==> src/rtl/dm_arbiter_if.sv <==
// Shared data-memory port bundle: CPU and I/O requesters plus the memory side.
// master is taken by the arbiter, slave by whatever drives the requests.
interface dm_arbiter_if #(
  parameter int bits     = 32,
  parameter int addrBits = 10
);
  logic                cpu_req;
  logic                cpu_we;
  logic [addrBits-1:0] cpu_addr;
  logic [bits-1:0]     cpu_wdata;
  logic                cpu_gnt;
  logic                cpu_done;
  logic [bits-1:0]     cpu_rdata;

  logic                io_req;
  logic                io_we;
  logic [addrBits-1:0] io_addr;
  logic [bits-1:0]     io_wdata;
  logic                io_gnt;
  logic                io_done;
  logic [bits-1:0]     io_rdata;

  logic                mem_en;
  logic                mem_we;
  logic [addrBits-1:0] mem_addr;
  logic [bits-1:0]     mem_wdata;
  logic [bits-1:0]     mem_rdata;
  logic                busy;

  modport master (
    input  cpu_req, cpu_we, cpu_addr, cpu_wdata,
    output cpu_gnt, cpu_done, cpu_rdata,
    input  io_req, io_we, io_addr, io_wdata,
    output io_gnt, io_done, io_rdata,
    output mem_en, mem_we, mem_addr, mem_wdata,
    input  mem_rdata,
    output busy
  );

  modport slave (
    output cpu_req, cpu_we, cpu_addr, cpu_wdata,
    input  cpu_gnt, cpu_done, cpu_rdata,
    output io_req, io_we, io_addr, io_wdata,
    input  io_gnt, io_done, io_rdata,
    input  mem_en, mem_we, mem_addr, mem_wdata,
    output mem_rdata,
    input  busy
  );
endinterface

==> src/rtl/dm_arbiter.sv <==
// Two-requester arbiter for one single-port data memory.
// Round-robin on ties, fixed MEM_LAT read latency, all outputs registered.
module dm_arbiter #(
  parameter int bits     = 32,
  parameter int addrBits = 10,
  parameter int MEM_LAT  = 2
) (
  input  logic         clock,
  input  logic         reset,
  dm_arbiter_if.master bus
);

  typedef enum logic [1:0] {
    IDLE,
    ISSUE,
    WAIT,
    DONE
  } state_t;

  localparam logic [2:0] LAST = 3'(MEM_LAT - 1);

  state_t              state_q, state_d;
  logic [2:0]          cnt_q, cnt_d;
  logic                win_io_q, win_io_d;
  logic                last_io_q, last_io_d;
  logic                mem_en_q, mem_en_d;
  logic                mem_we_q, mem_we_d;
  logic [addrBits-1:0] mem_addr_q, mem_addr_d;
  logic [bits-1:0]     mem_wdata_q, mem_wdata_d;
  logic                cpu_gnt_q, cpu_gnt_d;
  logic                io_gnt_q, io_gnt_d;
  logic                cpu_done_q, cpu_done_d;
  logic                io_done_q, io_done_d;
  logic [bits-1:0]     cpu_rdata_q, cpu_rdata_d;
  logic [bits-1:0]     io_rdata_q, io_rdata_d;
  logic                busy_q, busy_d;
  logic                pick_io;

  // io wins when alone, or on a tie when the CPU was served last
  assign pick_io = bus.io_req & (~bus.cpu_req | ~last_io_q);

  // next state and next registered outputs
  always_comb begin
    state_d     = state_q;
    cnt_d       = cnt_q;
    win_io_d    = win_io_q;
    last_io_d   = last_io_q;
    mem_en_d    = 1'b0;
    mem_we_d    = mem_we_q;
    mem_addr_d  = mem_addr_q;
    mem_wdata_d = mem_wdata_q;
    cpu_gnt_d   = 1'b0;
    io_gnt_d    = 1'b0;
    cpu_done_d  = 1'b0;
    io_done_d   = 1'b0;
    cpu_rdata_d = cpu_rdata_q;
    io_rdata_d  = io_rdata_q;
    unique case (state_q)
      IDLE: begin
        if (bus.cpu_req | bus.io_req) begin
          state_d     = ISSUE;
          win_io_d    = pick_io;
          last_io_d   = pick_io;
          mem_en_d    = 1'b1;
          mem_we_d    = pick_io ? bus.io_we : bus.cpu_we;
          mem_addr_d  = pick_io ? bus.io_addr : bus.cpu_addr;
          mem_wdata_d = pick_io ? bus.io_wdata : bus.cpu_wdata;
          cpu_gnt_d   = ~pick_io;
          io_gnt_d    = pick_io;
        end
      end
      ISSUE: begin
        state_d   = WAIT;
        cnt_d     = 3'd0;
        cpu_gnt_d = ~win_io_q;
        io_gnt_d  = win_io_q;
      end
      WAIT: begin
        cpu_gnt_d = ~win_io_q;
        io_gnt_d  = win_io_q;
        if (cnt_q == LAST) begin
          state_d    = DONE;
          cpu_done_d = ~win_io_q;
          io_done_d  = win_io_q;
          if (!mem_we_q) begin
            if (win_io_q) io_rdata_d = bus.mem_rdata;
            else cpu_rdata_d = bus.mem_rdata;
          end
        end else begin
          cnt_d = cnt_q + 3'd1;
        end
      end
      DONE: begin
        state_d = IDLE;
      end
      default: begin
        state_d = IDLE;
      end
    endcase
    busy_d = (state_d != IDLE);
  end

  // state and output registers, synchronous reset
  always_ff @(posedge clock) begin
    if (reset) begin
      state_q     <= IDLE;
      cnt_q       <= 3'd0;
      win_io_q    <= 1'b0;
      last_io_q   <= 1'b1;
      mem_en_q    <= 1'b0;
      mem_we_q    <= 1'b0;
      mem_addr_q  <= '0;
      mem_wdata_q <= '0;
      cpu_gnt_q   <= 1'b0;
      io_gnt_q    <= 1'b0;
      cpu_done_q  <= 1'b0;
      io_done_q   <= 1'b0;
      cpu_rdata_q <= '0;
      io_rdata_q  <= '0;
      busy_q      <= 1'b0;
    end else begin
      state_q     <= state_d;
      cnt_q       <= cnt_d;
      win_io_q    <= win_io_d;
      last_io_q   <= last_io_d;
      mem_en_q    <= mem_en_d;
      mem_we_q    <= mem_we_d;
      mem_addr_q  <= mem_addr_d;
      mem_wdata_q <= mem_wdata_d;
      cpu_gnt_q   <= cpu_gnt_d;
      io_gnt_q    <= io_gnt_d;
      cpu_done_q  <= cpu_done_d;
      io_done_q   <= io_done_d;
      cpu_rdata_q <= cpu_rdata_d;
      io_rdata_q  <= io_rdata_d;
      busy_q      <= busy_d;
    end
  end

  assign bus.cpu_gnt   = cpu_gnt_q;
  assign bus.cpu_done  = cpu_done_q;
  assign bus.cpu_rdata = cpu_rdata_q;
  assign bus.io_gnt    = io_gnt_q;
  assign bus.io_done   = io_done_q;
  assign bus.io_rdata  = io_rdata_q;
  assign bus.mem_en    = mem_en_q;
  assign bus.mem_we    = mem_we_q;
  assign bus.mem_addr  = mem_addr_q;
  assign bus.mem_wdata = mem_wdata_q;
  assign bus.busy      = busy_q;

endmodule

==> src/flat_wrapper.sv <==
// flat-port wrapper written by rule: the top's interface ports become plain ports
module dm_arbiter_flat 
#(
  parameter int bits     = 32,
  parameter int addrBits = 10,
  parameter int MEM_LAT  = 2
)
  (clock, reset, bus_cpu_req, bus_cpu_we, bus_cpu_addr, bus_cpu_wdata, bus_cpu_gnt, bus_cpu_done, bus_cpu_rdata, bus_io_req, bus_io_we, bus_io_addr, bus_io_wdata, bus_io_gnt, bus_io_done, bus_io_rdata, bus_mem_en, bus_mem_we, bus_mem_addr, bus_mem_wdata, bus_mem_rdata, bus_busy);
  dm_arbiter_if #(.bits(bits), .addrBits(addrBits)) bus_i ();
  input  logic clock;
  input  logic reset;
  input wire logic [$bits(bus_i.cpu_req)-1:0] bus_cpu_req;
  input wire logic [$bits(bus_i.cpu_we)-1:0] bus_cpu_we;
  input wire logic [$bits(bus_i.cpu_addr)-1:0] bus_cpu_addr;
  input wire logic [$bits(bus_i.cpu_wdata)-1:0] bus_cpu_wdata;
  output wire logic [$bits(bus_i.cpu_gnt)-1:0] bus_cpu_gnt;
  output wire logic [$bits(bus_i.cpu_done)-1:0] bus_cpu_done;
  output wire logic [$bits(bus_i.cpu_rdata)-1:0] bus_cpu_rdata;
  input wire logic [$bits(bus_i.io_req)-1:0] bus_io_req;
  input wire logic [$bits(bus_i.io_we)-1:0] bus_io_we;
  input wire logic [$bits(bus_i.io_addr)-1:0] bus_io_addr;
  input wire logic [$bits(bus_i.io_wdata)-1:0] bus_io_wdata;
  output wire logic [$bits(bus_i.io_gnt)-1:0] bus_io_gnt;
  output wire logic [$bits(bus_i.io_done)-1:0] bus_io_done;
  output wire logic [$bits(bus_i.io_rdata)-1:0] bus_io_rdata;
  output wire logic [$bits(bus_i.mem_en)-1:0] bus_mem_en;
  output wire logic [$bits(bus_i.mem_we)-1:0] bus_mem_we;
  output wire logic [$bits(bus_i.mem_addr)-1:0] bus_mem_addr;
  output wire logic [$bits(bus_i.mem_wdata)-1:0] bus_mem_wdata;
  input wire logic [$bits(bus_i.mem_rdata)-1:0] bus_mem_rdata;
  output wire logic [$bits(bus_i.busy)-1:0] bus_busy;
  assign bus_i.cpu_req = bus_cpu_req;
  assign bus_i.cpu_we = bus_cpu_we;
  assign bus_i.cpu_addr = bus_cpu_addr;
  assign bus_i.cpu_wdata = bus_cpu_wdata;
  assign bus_cpu_gnt = bus_i.cpu_gnt;
  assign bus_cpu_done = bus_i.cpu_done;
  assign bus_cpu_rdata = bus_i.cpu_rdata;
  assign bus_i.io_req = bus_io_req;
  assign bus_i.io_we = bus_io_we;
  assign bus_i.io_addr = bus_io_addr;
  assign bus_i.io_wdata = bus_io_wdata;
  assign bus_io_gnt = bus_i.io_gnt;
  assign bus_io_done = bus_i.io_done;
  assign bus_io_rdata = bus_i.io_rdata;
  assign bus_mem_en = bus_i.mem_en;
  assign bus_mem_we = bus_i.mem_we;
  assign bus_mem_addr = bus_i.mem_addr;
  assign bus_mem_wdata = bus_i.mem_wdata;
  assign bus_i.mem_rdata = bus_mem_rdata;
  assign bus_busy = bus_i.busy;
  dm_arbiter #(.bits(bits), .addrBits(addrBits), .MEM_LAT(MEM_LAT)) u_core (.clock(clock), .reset(reset), .bus(bus_i));
endmodule
==> config.mk <==
export PLATFORM = asap7
export DESIGN_NAME = dm_arbiter_flat
export DESIGN_NICKNAME = d
export VERILOG_FILES = /design/src/rtl/dm_arbiter_if.sv /design/src/rtl/dm_arbiter.sv /design/src/flat_wrapper.sv
export SDC_FILE = /design/constraint.sdc
export NUM_CORES = 1
export LEC_CHECK = 0
export BUFFER_PORTS_ARGS = -buffer_cell BUFx4_ASAP7_75t_R
export CAP_MARGIN = 10
export CORE_ASPECT_RATIO = 2
export CORE_MARGIN = 2.5
export CORE_UTILIZATION = 45
export CORNER = TC
export DETAILED_ROUTE_END_ITERATION = 7
export PLACE_DENSITY_LB_ADDON = 0.12
export RECOVER_POWER = 100
export SYNTH_ARGS = -nofsm -noshare
export SYNTH_HDL_FRONTEND = slang
export SYNTH_SLANG_ARGS = --single-unit
==> constraint.sdc <==
# times in ps, capacitances in fF
create_clock -name clock -period 420 [get_ports clock]
set_clock_uncertainty 15 [all_clocks]
set_input_delay 21 -clock clock [delete_from_list [all_inputs] [get_ports clock]]
set_output_delay 21 -clock clock [all_outputs]
set_load 0.5 [all_outputs]
After elaboration in Yosys (flattened, before gate mapping)
Cells that the tools add are included.

Bits in registers: 120. Bits in read-only memories: 0. Input bits: 122. Latch bits: 0. Memory bits (writable): 0. Memories kept: 0.

Multiply operators: 0. Shift-type cells: 0. Equality and inequality tests: 5. Order comparisons: 0. $add $sub $neg: 1. Muxes and demuxes: 13. Bitwise operators: 11. Reductions and logical operators: 10. Div/mod/pow operators: 0.

Operator list (number): $mux W32 (1); $mux W10 (1); $not A1 Y1 (8); $pmux W2 S4 (1); $reduce_and A4 Y1 (2); $pmux W3 S2 (1); $eq A2 B2 Y1 const B (2); $mux W1 (4); $mux W2 (2); $pmux W1 S2 (2); $reduce_and A2 Y1 (2); $reduce_bool A2 Y1 (2); $reduce_or A2 Y1 (2); $add A3 B1 Y3 const B (1); $eq A3 B1 Y1 const B (1); $mux W3 (1); $reduce_or A3 Y1 (1); $eq A2 B1 Y1 const B (1); $logic_not A2 Y1 (1); $ne A2 B2 Y1 const B (1); $or A1 B1 Y1 (2); $and A1 B1 Y1 (1).

Depth between registers and ports, before layout
Gate-level depths: netlist (run 1).

Depth after elaboration: 6. Gate-level depth with buffers: 7. Depth with buffers taken out: 4.

Worst setup path after synthesis (run 1)
Ideal clock, no wire load.

Path type: register to register. From: register u_core.cnt_q[1]. To: register u_core.cpu_rdata_q[1] (netlist: u_core.bus.cpu_rdata[1]). Path slack: 160.9 ps. Required time: 384.4 ps. Data arrival time: 223.5 ps. Cell stages (with the launch flop): 7. Cells stage by stage: DFFHQNx1 > INVx1 > OR3x1 > OR3x1 > BUFx6f > BUFx12f > AOI221x1.

Cells in the longest elaborated chain, start to end: 2.

RTL lines: start: declaration (RTL line dm_arbiter.sv:23) `logic [2:0] cnt_q, cnt_d;`; start signal: assignment (RTL line dm_arbiter.sv:123) `cnt_q <= cnt_d;`; $eq A3 B1 Y1 (RTL line dm_arbiter.sv:81) `if (cnt_q == LAST) begin`; $reduce_and A4 Y1 (no source line); end signal: assignment (RTL line dm_arbiter.sv:134) `cpu_rdata_q <= cpu_rdata_d;`; end: declaration (RTL line dm_arbiter.sv:34) `logic [bits-1:0] cpu_rdata_q, cpu_rdata_d;`.

Every way passes these cells. A chain may end at the register's enable or synchronous reset.

Final worst setup path (run 1)
From: register u_core.state_q[1]. To: register u_core.mem_addr_q[8] (netlist: u_core.bus.mem_addr[8]).

Cells in the longest elaborated chain, start to end: 2.

RTL lines: start: declaration (RTL line dm_arbiter.sv:22) `state_t state_q, state_d;`; start signal: assignment (RTL line dm_arbiter.sv:122) `state_q <= state_d;`; $logic_not A2 Y1 (RTL line dm_arbiter.sv:58) `unique case (state_q)`; $reduce_and A2 Y1 (no source line); end signal: assignment (RTL line dm_arbiter.sv:128) `mem_addr_q <= mem_addr_d;`; end: declaration (RTL line dm_arbiter.sv:28) `logic [addrBits-1:0] mem_addr_q, mem_addr_d;`.

Every way passes these cells.

==> flow_summary.rst, run 1 <==
.. list-table::
   :header-rows: 1

   * - Metric
     - Value
   * - Status
     - finished clean
   * - Library cell occupying the most area in the post-synthesis netlist
     - DFFHQNx1_ASAP7_75t_R
   * - Commonest cells after routing, fill and taps aside
     - 276 x BUFx2_ASAP7_75t_R, 235 x BUFx4_ASAP7_75t_R, 137 x INVx1_ASAP7_75t_R
   * - Initial DRT Pass Iterations
     - 4
   * - Parity-gate share of the synthesized area counting xor and xnor cells
     - 0.001964
   * - Number of vias per cell
     - between 6 and 7
   * - Starting DRT DRC Count
     - 139
   * - Average cell area after synthesis
     - 0.1433 um^2
   * - Worst setup margin
     - 35.97 ps
   * - Count of endpoints failing setup in the final report
     - 0
   * - Standard cell core area
     - between 150 and 200 um^2
   * - Main combinational cell family by area after synthesis
     - compound AO/OA/AOI/OAI gates
   * - Minimum setup slack after placement
     - 90.85 ps
   * - Power density of the placed cells
     - 8874 nW/um^2
   * - Clock root buffer
     - BUFx4_ASAP7_75t_R
   * - Compound-Gate Fraction of Synth Area
     - 0.2637
   * - Maximum vdd ir drop
     - 4.370 mV
   * - Number of antenna cells inserted
     - 0
   * - Clock tree from TritonCTS
     - done
   * - Switching Share
     - 0.2381
   * - Skew-Pair Late Insertion Delay
     - 82 ps
   * - Die Span X
     - around 15 um
   * - Adder and majority gate portion of the synthesized area
     - 0
   * - Pin count of the biggest net entering global routing
     - 47
   * - Die outline height
     - 24.05 um
   * - Total clock buffers created by CTS
     - 17
   * - Cell Area, Synth
     - around 82 um^2
   * - Initial Utilization
     - 0.4639
   * - Max H-tree Level
     - 4
   * - Antenna-violating nets left
     - 0
   * - Startpoint type of the worst setup path
     - flip-flop
   * - Synthesis Warnings
     - 1
   * - Relative contribution of the clock network to total power
     - 0.409
   * - Worst Setup End Kind
     - flip-flop
   * - Cell types with the largest area share after synthesis
     - DFFHQNx1_ASAP7_75t_R 43%, AOI221x1_ASAP7_75t_R 10%, AO222x2_ASAP7_75t_R 9.2%
   * - Total design power
     - 1.180 mW
   * - Number of max-slew violations in the final report
     - 0
   * - Global-route usage over all layers
     - 0.08801
   * - CP max FO
     - 46
   * - Hold violation count in the final report
     - 0
   * - Data required time of the critical path
     - slightly below 500 ps
   * - Mapped Cells
     - 570
   * - Count of state elements after synthesis
     - 120
   * - I/O pin total
     - 235
   * - Max-cap violations
     - 0
   * - Total number of vias
     - approximately 7,400
   * - Final critical-path required period
     - 384.0 ps
   * - First-pass GRT wire length
     - about 4 mm
   * - Area of the die
     - 349.3 um^2
   * - Final global-route overflow total
     - 0
   * - Number of buffers on the longest clock path
     - 2
   * - Setup repair after global routing missed its margin
     - no
   * - Combinational power share
     - 0.261
   * - Final weighted congestion in routability-driven placement
     - approximately 0.56
   * - Most common library cell in the layout ignoring fill and taps
     - BUFx2_ASAP7_75t_R
   * - Transition time at the pin with the least slew margin
     - 182.0 ps
   * - Sequential share of the synthesized area
     - 0.4285
   * - Synth top area share
     - 0.4285
   * - Type of the worst setup path
     - flip-flop to flip-flop
   * - Slew headroom
     - 0.4312
   * - Area share of and/or/nand/nor cells after synthesis
     - 0.1775
   * - Drc violations
     - 0
   * - Worst slack on hold paths
     - 8.069 ps
   * - Mapped Nets
     - around 700
   * - Distinct cells, synth
     - 24
   * - Total number of clock tree sinks
     - 120
   * - Routed WL per cell
     - 2.251 um
   * - Hold crit path type
     - input port to flip-flop
   * - Clock transition at the register clock pins on the worst setup and hold paths after CTS
     - approximately 16 ps
   * - Leakage
     - 133.4 nW
   * - Net load switching power
     - ~0.28 mW
   * - Number of global-route vias before repair
     - about 7,100
   * - Internal power
     - 0.8990 mW
   * - F_max
     - 2.604 GHz
   * - # port buffers
     - between 200 and 250
   * - Fill cell total of the finished layout
     - between 700 and 800
   * - Fraction of layout instances using a drive strength above 1
     - 0.6271
   * - TNS Setup
     - 0 ps
   * - Wire length reported by the detailed router
     - ~2.7 mm
   * - Net count, final
     - ~1,200
   * - Layout area overhead
     - 62.84%
   * - Final clock period utilization by the worst path
     - 0.9144
   * - Placed wire-length estimate
     - 1.876 mm
   * - Relative contribution of sequential cells to total power
     - 0.330
   * - Number of buffers inserted by post-CTS setup repair
     - 0
   * - CP arrival
     - approximately 450 ps
   * - Row count
     - about 70
## per-stage QoR
step	util	cells	cell area [um^2]
final	0.7554	1208	133.0
after floorplan	-	570	81.66
after detailed placement	0.6049	905	106.5
after global placement	0.6049	905	106.5
after CTS	0.7226	1127	127.2
after global routing	0.7554	1208	133.0
## final cells by class
class                      count  area, um^2  share of cell area
inverter                     140       6.182             0.04649
clock inverter                 4      0.2916            0.002193
clock buffer                  28       6.576             0.04945
multi-input combinational    261       36.19              0.2721
timing repair buffer         517       44.73              0.3364
sequential                   120       34.99              0.2631
tap                          138       4.024             0.03026
## synthesized netlist by cell type
cell type	count
INVx1_ASAP7_75t_R	139
DFFHQNx1_ASAP7_75t_R	120
AO222x2_ASAP7_75t_R	43
AOI221x1_ASAP7_75t_R	41
AND2x4_ASAP7_75t_R	38
BUFx2_ASAP7_75t_R	37
AND2x2_ASAP7_75t_R	29
NOR2x1_ASAP7_75t_R	28
AOI211x1_ASAP7_75t_R	21
AND4x1_ASAP7_75t_R	20
OR3x1_ASAP7_75t_R	8
AO21x1_ASAP7_75t_R	7
BUFx6f_ASAP7_75t_R	7
OR4x1_ASAP7_75t_R	6
OA211x2_ASAP7_75t_R	5
AND3x1_ASAP7_75t_R	4
BUFx3_ASAP7_75t_R	4
NAND2x1_ASAP7_75t_R	3
OA21x2_ASAP7_75t_R	3
AOI21x1_ASAP7_75t_R	2
OAI21x1_ASAP7_75t_R	2
BUFx12f_ASAP7_75t_R	1
INVx3_ASAP7_75t_R	1
XOR2x2_ASAP7_75t_R	1
## power by group through the flow
stage          sequential, mW  clock (mW)  combinational (mW)
2_1_floorplan           0.396           0               0.159
3_3_place_gp            0.399           0               0.228
3_5_place_dp            0.399           0               0.231
4_1_cts                 0.389       0.485               0.280
5_1_grt                 0.390       0.498               0.321
6_report                0.390       0.482               0.308
## worst max-delay path, cell delays in order, from the launching register on
cell and delay, ps:
DFFHQNx1_ASAP7_75t_R 90, AND2x4_ASAP7_75t_R 42, OA211x2_ASAP7_75t_R 83, AO222x2_ASAP7_75t_R 66, BUFx2_ASAP7_75t_R 22, AND2x4_ASAP7_75t_R 17, BUFx2_ASAP7_75t_R 18
## routing by layer
layer / track usage / wire (um)
M4: 0.05390 / 361
M3: 0.1727 / 1298
M5: 0.03435 / 141
M6: 0 / 0
M2: 0.1703 / 918
M7: 0 / 0
## path summary, 6_finish.rpt
path	from	slack [ps]	depth (start not counted)	end
setup / recovery	u_core.state_q[1]	36	6	u_core.bus.mem_addr[8]
hold / removal	bus_mem_rdata[31]	8	6	u_core.bus.cpu_rdata[31]
setup reg to reg	u_core.state_q[1]	36	6	u_core.bus.mem_addr[8]
hold reg to reg	u_core.bus.io_rdata[26]	43	1	u_core.bus.io_rdata[26]
## flip-flops by register name (all words and copies together) (netlist names)
signal / flops
u_core.bus.cpu_gnt: 1
u_core.bus.mem_we: 1
u_core.win_io_q: 1
u_core.last_io_q: 1
u_core.bus.mem_addr: 10
u_core.bus.io_done: 1
u_core.bus.mem_en: 1
u_core.bus.busy: 1
u_core.bus.io_rdata: 32
u_core.state_q: 2
u_core.bus.mem_wdata: 32
u_core.cnt_q: 3
u_core.bus.cpu_done: 1
u_core.bus.io_gnt: 1
u_core.bus.cpu_rdata: 32
## kinds of logic (layout without fill, tap and decap cells)
| logic type | count (synthesis) | count (layout) |
|---|---|---|
| compound gates | 124 | 124 |
| xor+xnor | 1 | 1 |
| buf+inv | 189 | 689 |
| flops | 120 | 120 |
| simple gates | 136 | 136 |
## what timing repair did
item / in CTS / in global routing
resized for setup: 0 / 0
endpoints found under the hold margin: 114 / 29
hold buffers: 190 / 81
No activity file was read; power rests on OpenSTA's default activity.
==> run 2, diff against run 1 <==
CORE_MARGIN = default   (was 2.5)
==> flow_summary.rst, run 2 (synthesis gave the netlist of run 1 again) <==
.. list-table::
   :header-rows: 1

   * - Metric
     - Value
   * - Final weighted congestion in routability-driven placement
     - about 0.54
   * - Leakage
     - between 100 and 150 nW
   * - Stage delay of the slowest cell on the critical path
     - between 70 and 80 ps
   * - Number of buffers on the longest clock path
     - 2
   * - Pin count of the biggest net entering global routing
     - 47
   * - Net count, final
     - about 1,200
   * - Max H-tree Level
     - 4
   * - Data required time of the critical path
     - 482 ps
   * - Top routing layer used
     - M5
   * - CP arrival
     - about 450 ps
   * - Transition time at the pin with the least slew margin
     - 168.7 ps
   * - Number of max-slew violations in the final report
     - 0
   * - Placed wire-length estimate
     - approximately 1.4 mm
   * - Setup repair after global routing missed its margin
     - no
   * - Sequential cell area
     - 34.99 um^2
   * - Slew headroom
     - 0.4728
   * - Row count
     - 70
   * - Die Span X
     - 11.53 um
   * - Maximum vdd ir drop
     - 3.819 mV
   * - Wire length reported by the detailed router
     - approximately 2.3 mm
   * - Final clock period utilization by the worst path
     - 0.9162
   * - Total clock buffers created by CTS
     - 17
   * - Total number of clock tree sinks
     - 120
   * - I/O pin total
     - between 200 and 250
   * - TNS Setup
     - 0 ps
   * - # port buffers
     - around 230
   * - Routed WL per cell
     - between 1.5 and 2 um
   * - Number of global-route vias before repair
     - 7,014
   * - Number of buffers inserted by post-CTS setup repair
     - 0
   * - Standard cell core area
     - between 150 and 200 um^2
   * - Startpoint type of the worst setup path
     - flip-flop
   * - Final Core Density
     - 0.7380
   * - First-pass GRT wire length
     - between 3 and 4 mm
   * - Final global-route overflow total
     - 0
   * - Final cell count without fillers
     - roughly 1,200
   * - Cells along the critical path
     - BUFx2 > AND2x2 > OAI21x1 > BUFx2 > AO222x2 > BUFx2 > AND2x4 > BUFx2
   * - F_max
     - 2.599 GHz
   * - Status
     - finished clean
   * - Count of endpoints failing setup in the final report
     - 0
   * - Total number of vias
     - about 7,400
   * - Standard cell with the maximum stage delay on the critical path
     - BUFx2_ASAP7_75t_R
   * - Starting DRT DRC Count
     - around 140
   * - Number of vias per cell
     - slightly above 6
   * - Clock tree from TritonCTS
     - done
   * - Final critical-path required period
     - just under 400 ps
   * - Initial DRT Pass Iterations
     - 4
   * - Area of the multi-input gates
     - roughly 36 um^2
   * - CP max FO
     - 28
   * - Clock root buffer
     - BUFx4_ASAP7_75t_R
   * - Worst slack on hold paths
     - 9.530 ps
   * - Hold violation count in the final report
     - 0
   * - Commonest cells after routing, fill and taps aside
     - 278 x BUFx2_ASAP7_75t_R, 235 x BUFx4_ASAP7_75t_R, 138 x INVx1_ASAP7_75t_R
   * - Fill cell total of the finished layout
     - 827
   * - Routed length on M4
     - roughly 200 um
   * - Most common library cell in the layout ignoring fill and taps
     - BUFx2_ASAP7_75t_R
   * - Max-cap violations
     - 0
   * - Type of the worst setup path
     - flip-flop to flip-flop
   * - Clock transition at the register clock pins on the worst setup and hold paths after CTS
     - 14 ps
   * - Fraction of layout instances using a drive strength above 1
     - 0.6255
   * - Area of the die
     - approximately 240 um^2
   * - Hold crit path type
     - input port to flip-flop
   * - Skew-Pair Late Insertion Delay
     - 82 ps
   * - Antenna-violating nets left
     - 0
   * - Routed wl M3
     - 1.139 mm
   * - Most frequent cell on the critical path
     - BUFx2_ASAP7_75t_R
   * - Global-route usage over all layers
     - 0.1086
   * - Drc violations
     - 0
   * - Die outline height
     - between 20 and 25 um
   * - Layout area overhead
     - 61.42%
   * - Area after DPL
     - approximately 110 um^2
   * - Number of antenna cells inserted
     - 0
   * - Worst Setup End Kind
     - flip-flop
   * - Number of cells in the design after placement
     - a little over 900
   * - Length of routed wiring on M2
     - between 700 and 800 um
   * - Power density of the placed cells
     - approximately 8400 nW/um^2
   * - Post-Layout Inst Area
     - about 130 um^2
   * - Initial Utilization
     - 0.4572
run 2: cell types whose count changed in the layout (fill, tap and decap cells not counted), sizes merged:
| cell | before | now |
|---|---|---|
| INV | 144 | 142 |
run 2: final timing paths:
path	slack [ps]	end	from	cells past startpoint
setup / recovery	35	u_core.bus.mem_wdata[13]	u_core.state_q[1]	8
hold / removal	10	u_core.bus.io_rdata[0]	bus_mem_rdata[0]	6
setup reg to reg	35	u_core.bus.mem_wdata[13]	u_core.state_q[1]	8
hold reg to reg	44	u_core.bus.io_rdata[5]	u_core.bus.io_rdata[5]	1
run 2: worst max-delay path, delay by kind of cell, from the launching register on:
kind,cells,cell delay [ps]
buffers and inverters,4,152
AO/OA/AOI/OAI,2,107
flip-flops,1,49
AND/OR/NAND/NOR,2,49
run 2: what timing repair did:
action	in CTS	in global routing
resized for setup	0	0
hold buffers	189	80
setup endpoints to repair	0	0
endpoints found under the hold margin	112	31
run 2: layout make-up:
| cell class | count | area share |
|---|---|---|
| multi-input cells | 261 | 0.2741 |
| clock buffers | 29 | 0.04292 |
| well taps | 140 | 0.03097 |
| clock inverters | 2 | 0.001106 |
| repair buffers | 516 | 0.3388 |
| flip-flops and latches | 120 | 0.2655 |
| inverters | 140 | 0.04668 |
run 2: power by group:
part	internal [mW]	leakage, nW	switching [mW]
logic	0.186	96.2	0.118
registers	0.378	26.6	0.00961
clock network	0.278	8.56	0.139
run 2: metrics by stage:
step                      total power [mW]  setup WS (ps)
after floorplan                     0.5548          160.9
final                                1.109          35.20
after detailed placement            0.6270          98.62
after CTS                            1.085          61.81
after global placement              0.6256          103.1
after global routing                 1.136          23.52
run 2: routing by layer:
layer,up-vias,GRT usage
M5,0,0.05195
M1,2928,-
M2,3833,0.2171
M6,0,0
M4,167,0.04344
M3,478,0.2195
M7,-,0
==> run 3, diff against run 2 <==
ABC_AREA = 1   (was default)
clock period = 470 ps   (was 420 ps; I/O delays follow)
==> flow_summary.rst, run 3 <==
.. list-table::
   :header-rows: 1

   * - Metric
     - Value
   * - Status
     - finished with violations
   * - Violations in the final reports
     - max-slew violations
   * - Number of vias per cell
     - between 5 and 6
   * - Hold crit path type
     - input port to flip-flop
   * - Drc violations
     - 0
   * - Startpoint type of the worst setup path
     - flip-flop
   * - Destination of the worst hold path
     - u_core.bus.mem_wdata[15]
   * - Initial DRT Pass Iterations
     - 5
   * - Most repeated cell in the gate-level netlist after synthesis
     - INVx1_ASAP7_75t_R
   * - Endpoint of the lowest-slack register-to-register path
     - u_core.bus.mem_wdata[22]
   * - Library cell occupying the most area in the post-synthesis netlist
     - DFFHQNx1_ASAP7_75t_R
   * - Internal power
     - between 0.6 and 0.7 mW
   * - Cells along the critical path
     - NAND2x1 > NOR2x1 > BUFx2 > OAI21x1 > BUFx2 > AOI21x1 > BUFx2
   * - Antenna-violating nets left
     - 0
   * - Fill cell total of the finished layout
     - ~1,100
   * - Reg2reg path depth
     - 7
   * - Total number of clock tree sinks
     - 120
   * - Number of antenna cells inserted
     - 0
   * - Die Span X
     - roughly 12 um
   * - Clock tree from TritonCTS
     - done
   * - I/O pin total
     - around 240
   * - CP arrival
     - around 460 ps
   * - Clock root buffer
     - BUFx4_ASAP7_75t_R
   * - Maximum vdd ir drop
     - 3.620 mV
   * - Final weighted congestion in routability-driven placement
     - 0.5340
   * - Max H-tree Level
     - 4
   * - Commonest cells after routing, fill and taps aside
     - 309 x BUFx2_ASAP7_75t_R, 235 x BUFx4_ASAP7_75t_R, 165 x INVx1_ASAP7_75t_R
   * - Post-synthesis async set-or-reset flop share
     - 0
   * - Synth top area share
     - 0.3545
   * - Predominant post-synthesis flop cell
     - DFFHQNx1_ASAP7_75t_R
   * - Launching point of the worst reg2reg path
     - u_core.state_q[1]
   * - Data required time of the critical path
     - ~520 ps
   * - Slew headroom
     - -0.06287
   * - Skew-Pair Late Insertion Delay
     - between 80 and 90 ps
   * - Final critical-path required period
     - 403.8 ps
   * - Layout area overhead
     - 52.32%
   * - Worst Setup End Kind
     - flip-flop
   * - Standard cell core area
     - around 220 um^2
   * - Number of global-route vias before repair
     - about 8,000
   * - Number of buffers inserted by post-CTS setup repair
     - 0
   * - Type of the worst setup path
     - flip-flop to flip-flop
   * - Routed WL per cell
     - 1.605 um
   * - Most frequent cell on the critical path
     - BUFx2_ASAP7_75t_R
   * - Power density of the placed cells
     - about 6300 nW/um^2
   * - TNS Setup
     - 0 ps
   * - Stage delay of the slowest cell on the critical path
     - about 130 ps
   * - Leakage
     - 147.7 nW
   * - Starting DRT DRC Count
     - between 90 and 100
   * - Wire length reported by the detailed router
     - roughly 2.4 mm
   * - Flop2flop setup slack
     - 66 ps
   * - Total number of vias
     - roughly 8,200
   * - Switching Share
     - 0.2697
   * - Count of endpoints failing setup in the final report
     - 0
   * - Net count, final
     - approximately 1,400
   * - Most instantiated cells after synthesis
     - 161 x INVx1_ASAP7_75t_R, 120 x DFFHQNx1_ASAP7_75t_R, 111 x AOI21x1_ASAP7_75t_R, 108 x OAI21x1_ASAP7_75t_R, 66 x NAND3x1_ASAP7_75t_R
   * - Global-route usage over all layers
     - 0.1030
   * - Relative contribution of sequential cells to total power
     - 0.351
   * - Setup repair after global routing missed its margin
     - no
   * - Initial Utilization
     - 0.4556
   * - Most common library cell in the layout ignoring fill and taps
     - BUFx2_ASAP7_75t_R
   * - Synthesis Warnings
     - 1
   * - Mapped Nets
     - 918
   * - Final global-route overflow total
     - 0
   * - Sequential share of the synthesized area
     - 0.3545
   * - Total clock buffers created by CTS
     - 17
   * - Transition time at the pin with the least slew margin
     - ~340 ps
   * - Clock transition at the register clock pins on the worst setup and hold paths after CTS
     - 14 ps
   * - Hold Path Stages
     - 7
   * - Die outline height
     - 22.94 um
   * - Count of state elements after synthesis
     - between 100 and 150
   * - Number of max-slew violations in the final report
     - between 40 and 50
   * - Standard cell with the maximum stage delay on the critical path
     - BUFx2_ASAP7_75t_R
   * - CP max FO
     - between 40 and 50
   * - Distinct cells, synth
     - 21
   * - Fraction of layout instances using a drive strength above 1
     - 0.4833
   * - Combinational power share
     - 0.263
   * - First-pass GRT wire length
     - 3.772 mm
   * - Average cell area after synthesis
     - 0.1240 um^2
   * - Area of the die
     - approximately 290 um^2
   * - Net load switching power
     - about 0.26 mW
   * - Relative contribution of the clock network to total power
     - 0.385
   * - Max-cap violations
     - 0
   * - Cell Area, Synth
     - slightly below 100 um^2
   * - Cell types with the largest area share after synthesis
     - DFFHQNx1_ASAP7_75t_R 35%, AOI21x1_ASAP7_75t_R 13%, OAI21x1_ASAP7_75t_R 13%
   * - F_max
     - around 2.5 GHz
   * - # port buffers
     - between 200 and 250
   * - Placed wire-length estimate
     - between 1.5 and 2 mm
   * - Pin count of the biggest net entering global routing
     - 89
   * - Number of buffers on the longest clock path
     - 2
   * - Worst slack on hold paths
     - approximately 8 ps
   * - Row count
     - 77
   * - Hold_sp
     - bus_io_wdata[15]
   * - Final clock period utilization by the worst path
     - 0.8592
   * - Hold violation count in the final report
     - 0
   * - Mapped Cells
     - 796
==> run 3: cells by family (layout without fill, tap and decap cells) <==
logic type,after synthesis,count (layout),synth area share
AO/OA/AOI/OAI,228,228,0.2671
buffers and inverters,226,746,0.1310
AND/OR/NAND/NOR,222,222,0.2474
flip-flops,120,120,0.3545
==> run 3: critical path, delay by kind of cell (launching register included) <==
kind | cells | cell delay (ps)
buffers and inverters | 3 | 185
DFF | 1 | 66
AOI/OAI and AO/OA | 2 | 47
and+or+nand+nor | 2 | 37
==> run 3: layout make-up <==
type	instances	area, um^2	share of cell area
clock inverter	2	0.1458	0.0009697
timing repair buffer	546	47.01	0.3126
clock buffer	30	5.599	0.03724
multi-input combinational	450	50.72	0.3374
sequential	120	34.99	0.2327
tap	154	4.491	0.02987
inverter	168	7.392	0.04917
==> run 3: worst max path at each step <==
stage | startpoint | cells after the start | to
after CTS | u_core.state_q[0] | 7 | u_core.bus.mem_wdata[23]
after floorplan | u_core.state_q[0] | 7 | u_core.bus.io_rdata[0]
after global routing | u_core.state_q[1] | 7 | u_core.bus.mem_wdata[16]
final | u_core.state_q[1] | 7 | u_core.bus.mem_wdata[22]
after global placement | u_core.state_q[1] | 6 | u_core.bus.io_rdata[0]
after detailed placement | u_core.state_q[1] | 6 | u_core.bus.cpu_rdata[1]
==> run 3: repair_timing <==
action	in CTS	in global routing
hold endpoints to repair	109	17
gates resized for setup	0	0
hold buffers	235	68
==> run 3: power groups by stage <==
stage	clock (mW)	combinational, mW	sequential, mW
detailed placement	0	0.198	0.343
finish	0.366	0.250	0.334
global route	0.381	0.262	0.334
floorplan	0	0.138	0.342
CTS	0.371	0.234	0.334
global placement	0	0.197	0.343
==> run 3: stage by stage <==
step	total power [mW]	util	instance area, um^2	setup WS [ps]	instances
4_1_cts	0.9388	0.6726	145.7	121.1	1402
3_3_place_gp	0.5400	0.5670	122.9	152.8	1135
2_1_floorplan	0.4798	-	98.71	234.0	796
5_1_grt	0.9773	0.6939	150.3	56.99	1470
6_report	0.9495	0.6939	150.3	66.16	1470
3_5_place_dp	0.5404	0.5670	122.9	150.8	1135
==> run 3: layer usage <==
| metal | share of wire | wire, um | global-route usage | up-vias |
|---|---|---|---|---|
| M1 | - | - | - | 3486 |
| M2 | 0.33 | 773 | 0.1860 | 4169 |
| M3 | 0.52 | 1216 | 0.2205 | 400 |
| M4 | 0.12 | 275 | 0.06254 | 108 |
| M5 | 0.039 | 93 | 0.03322 | 0 |
| M6 | 0 | 0 | 0 | 0 |
| M7 | 0 | 0 | 0 | - |
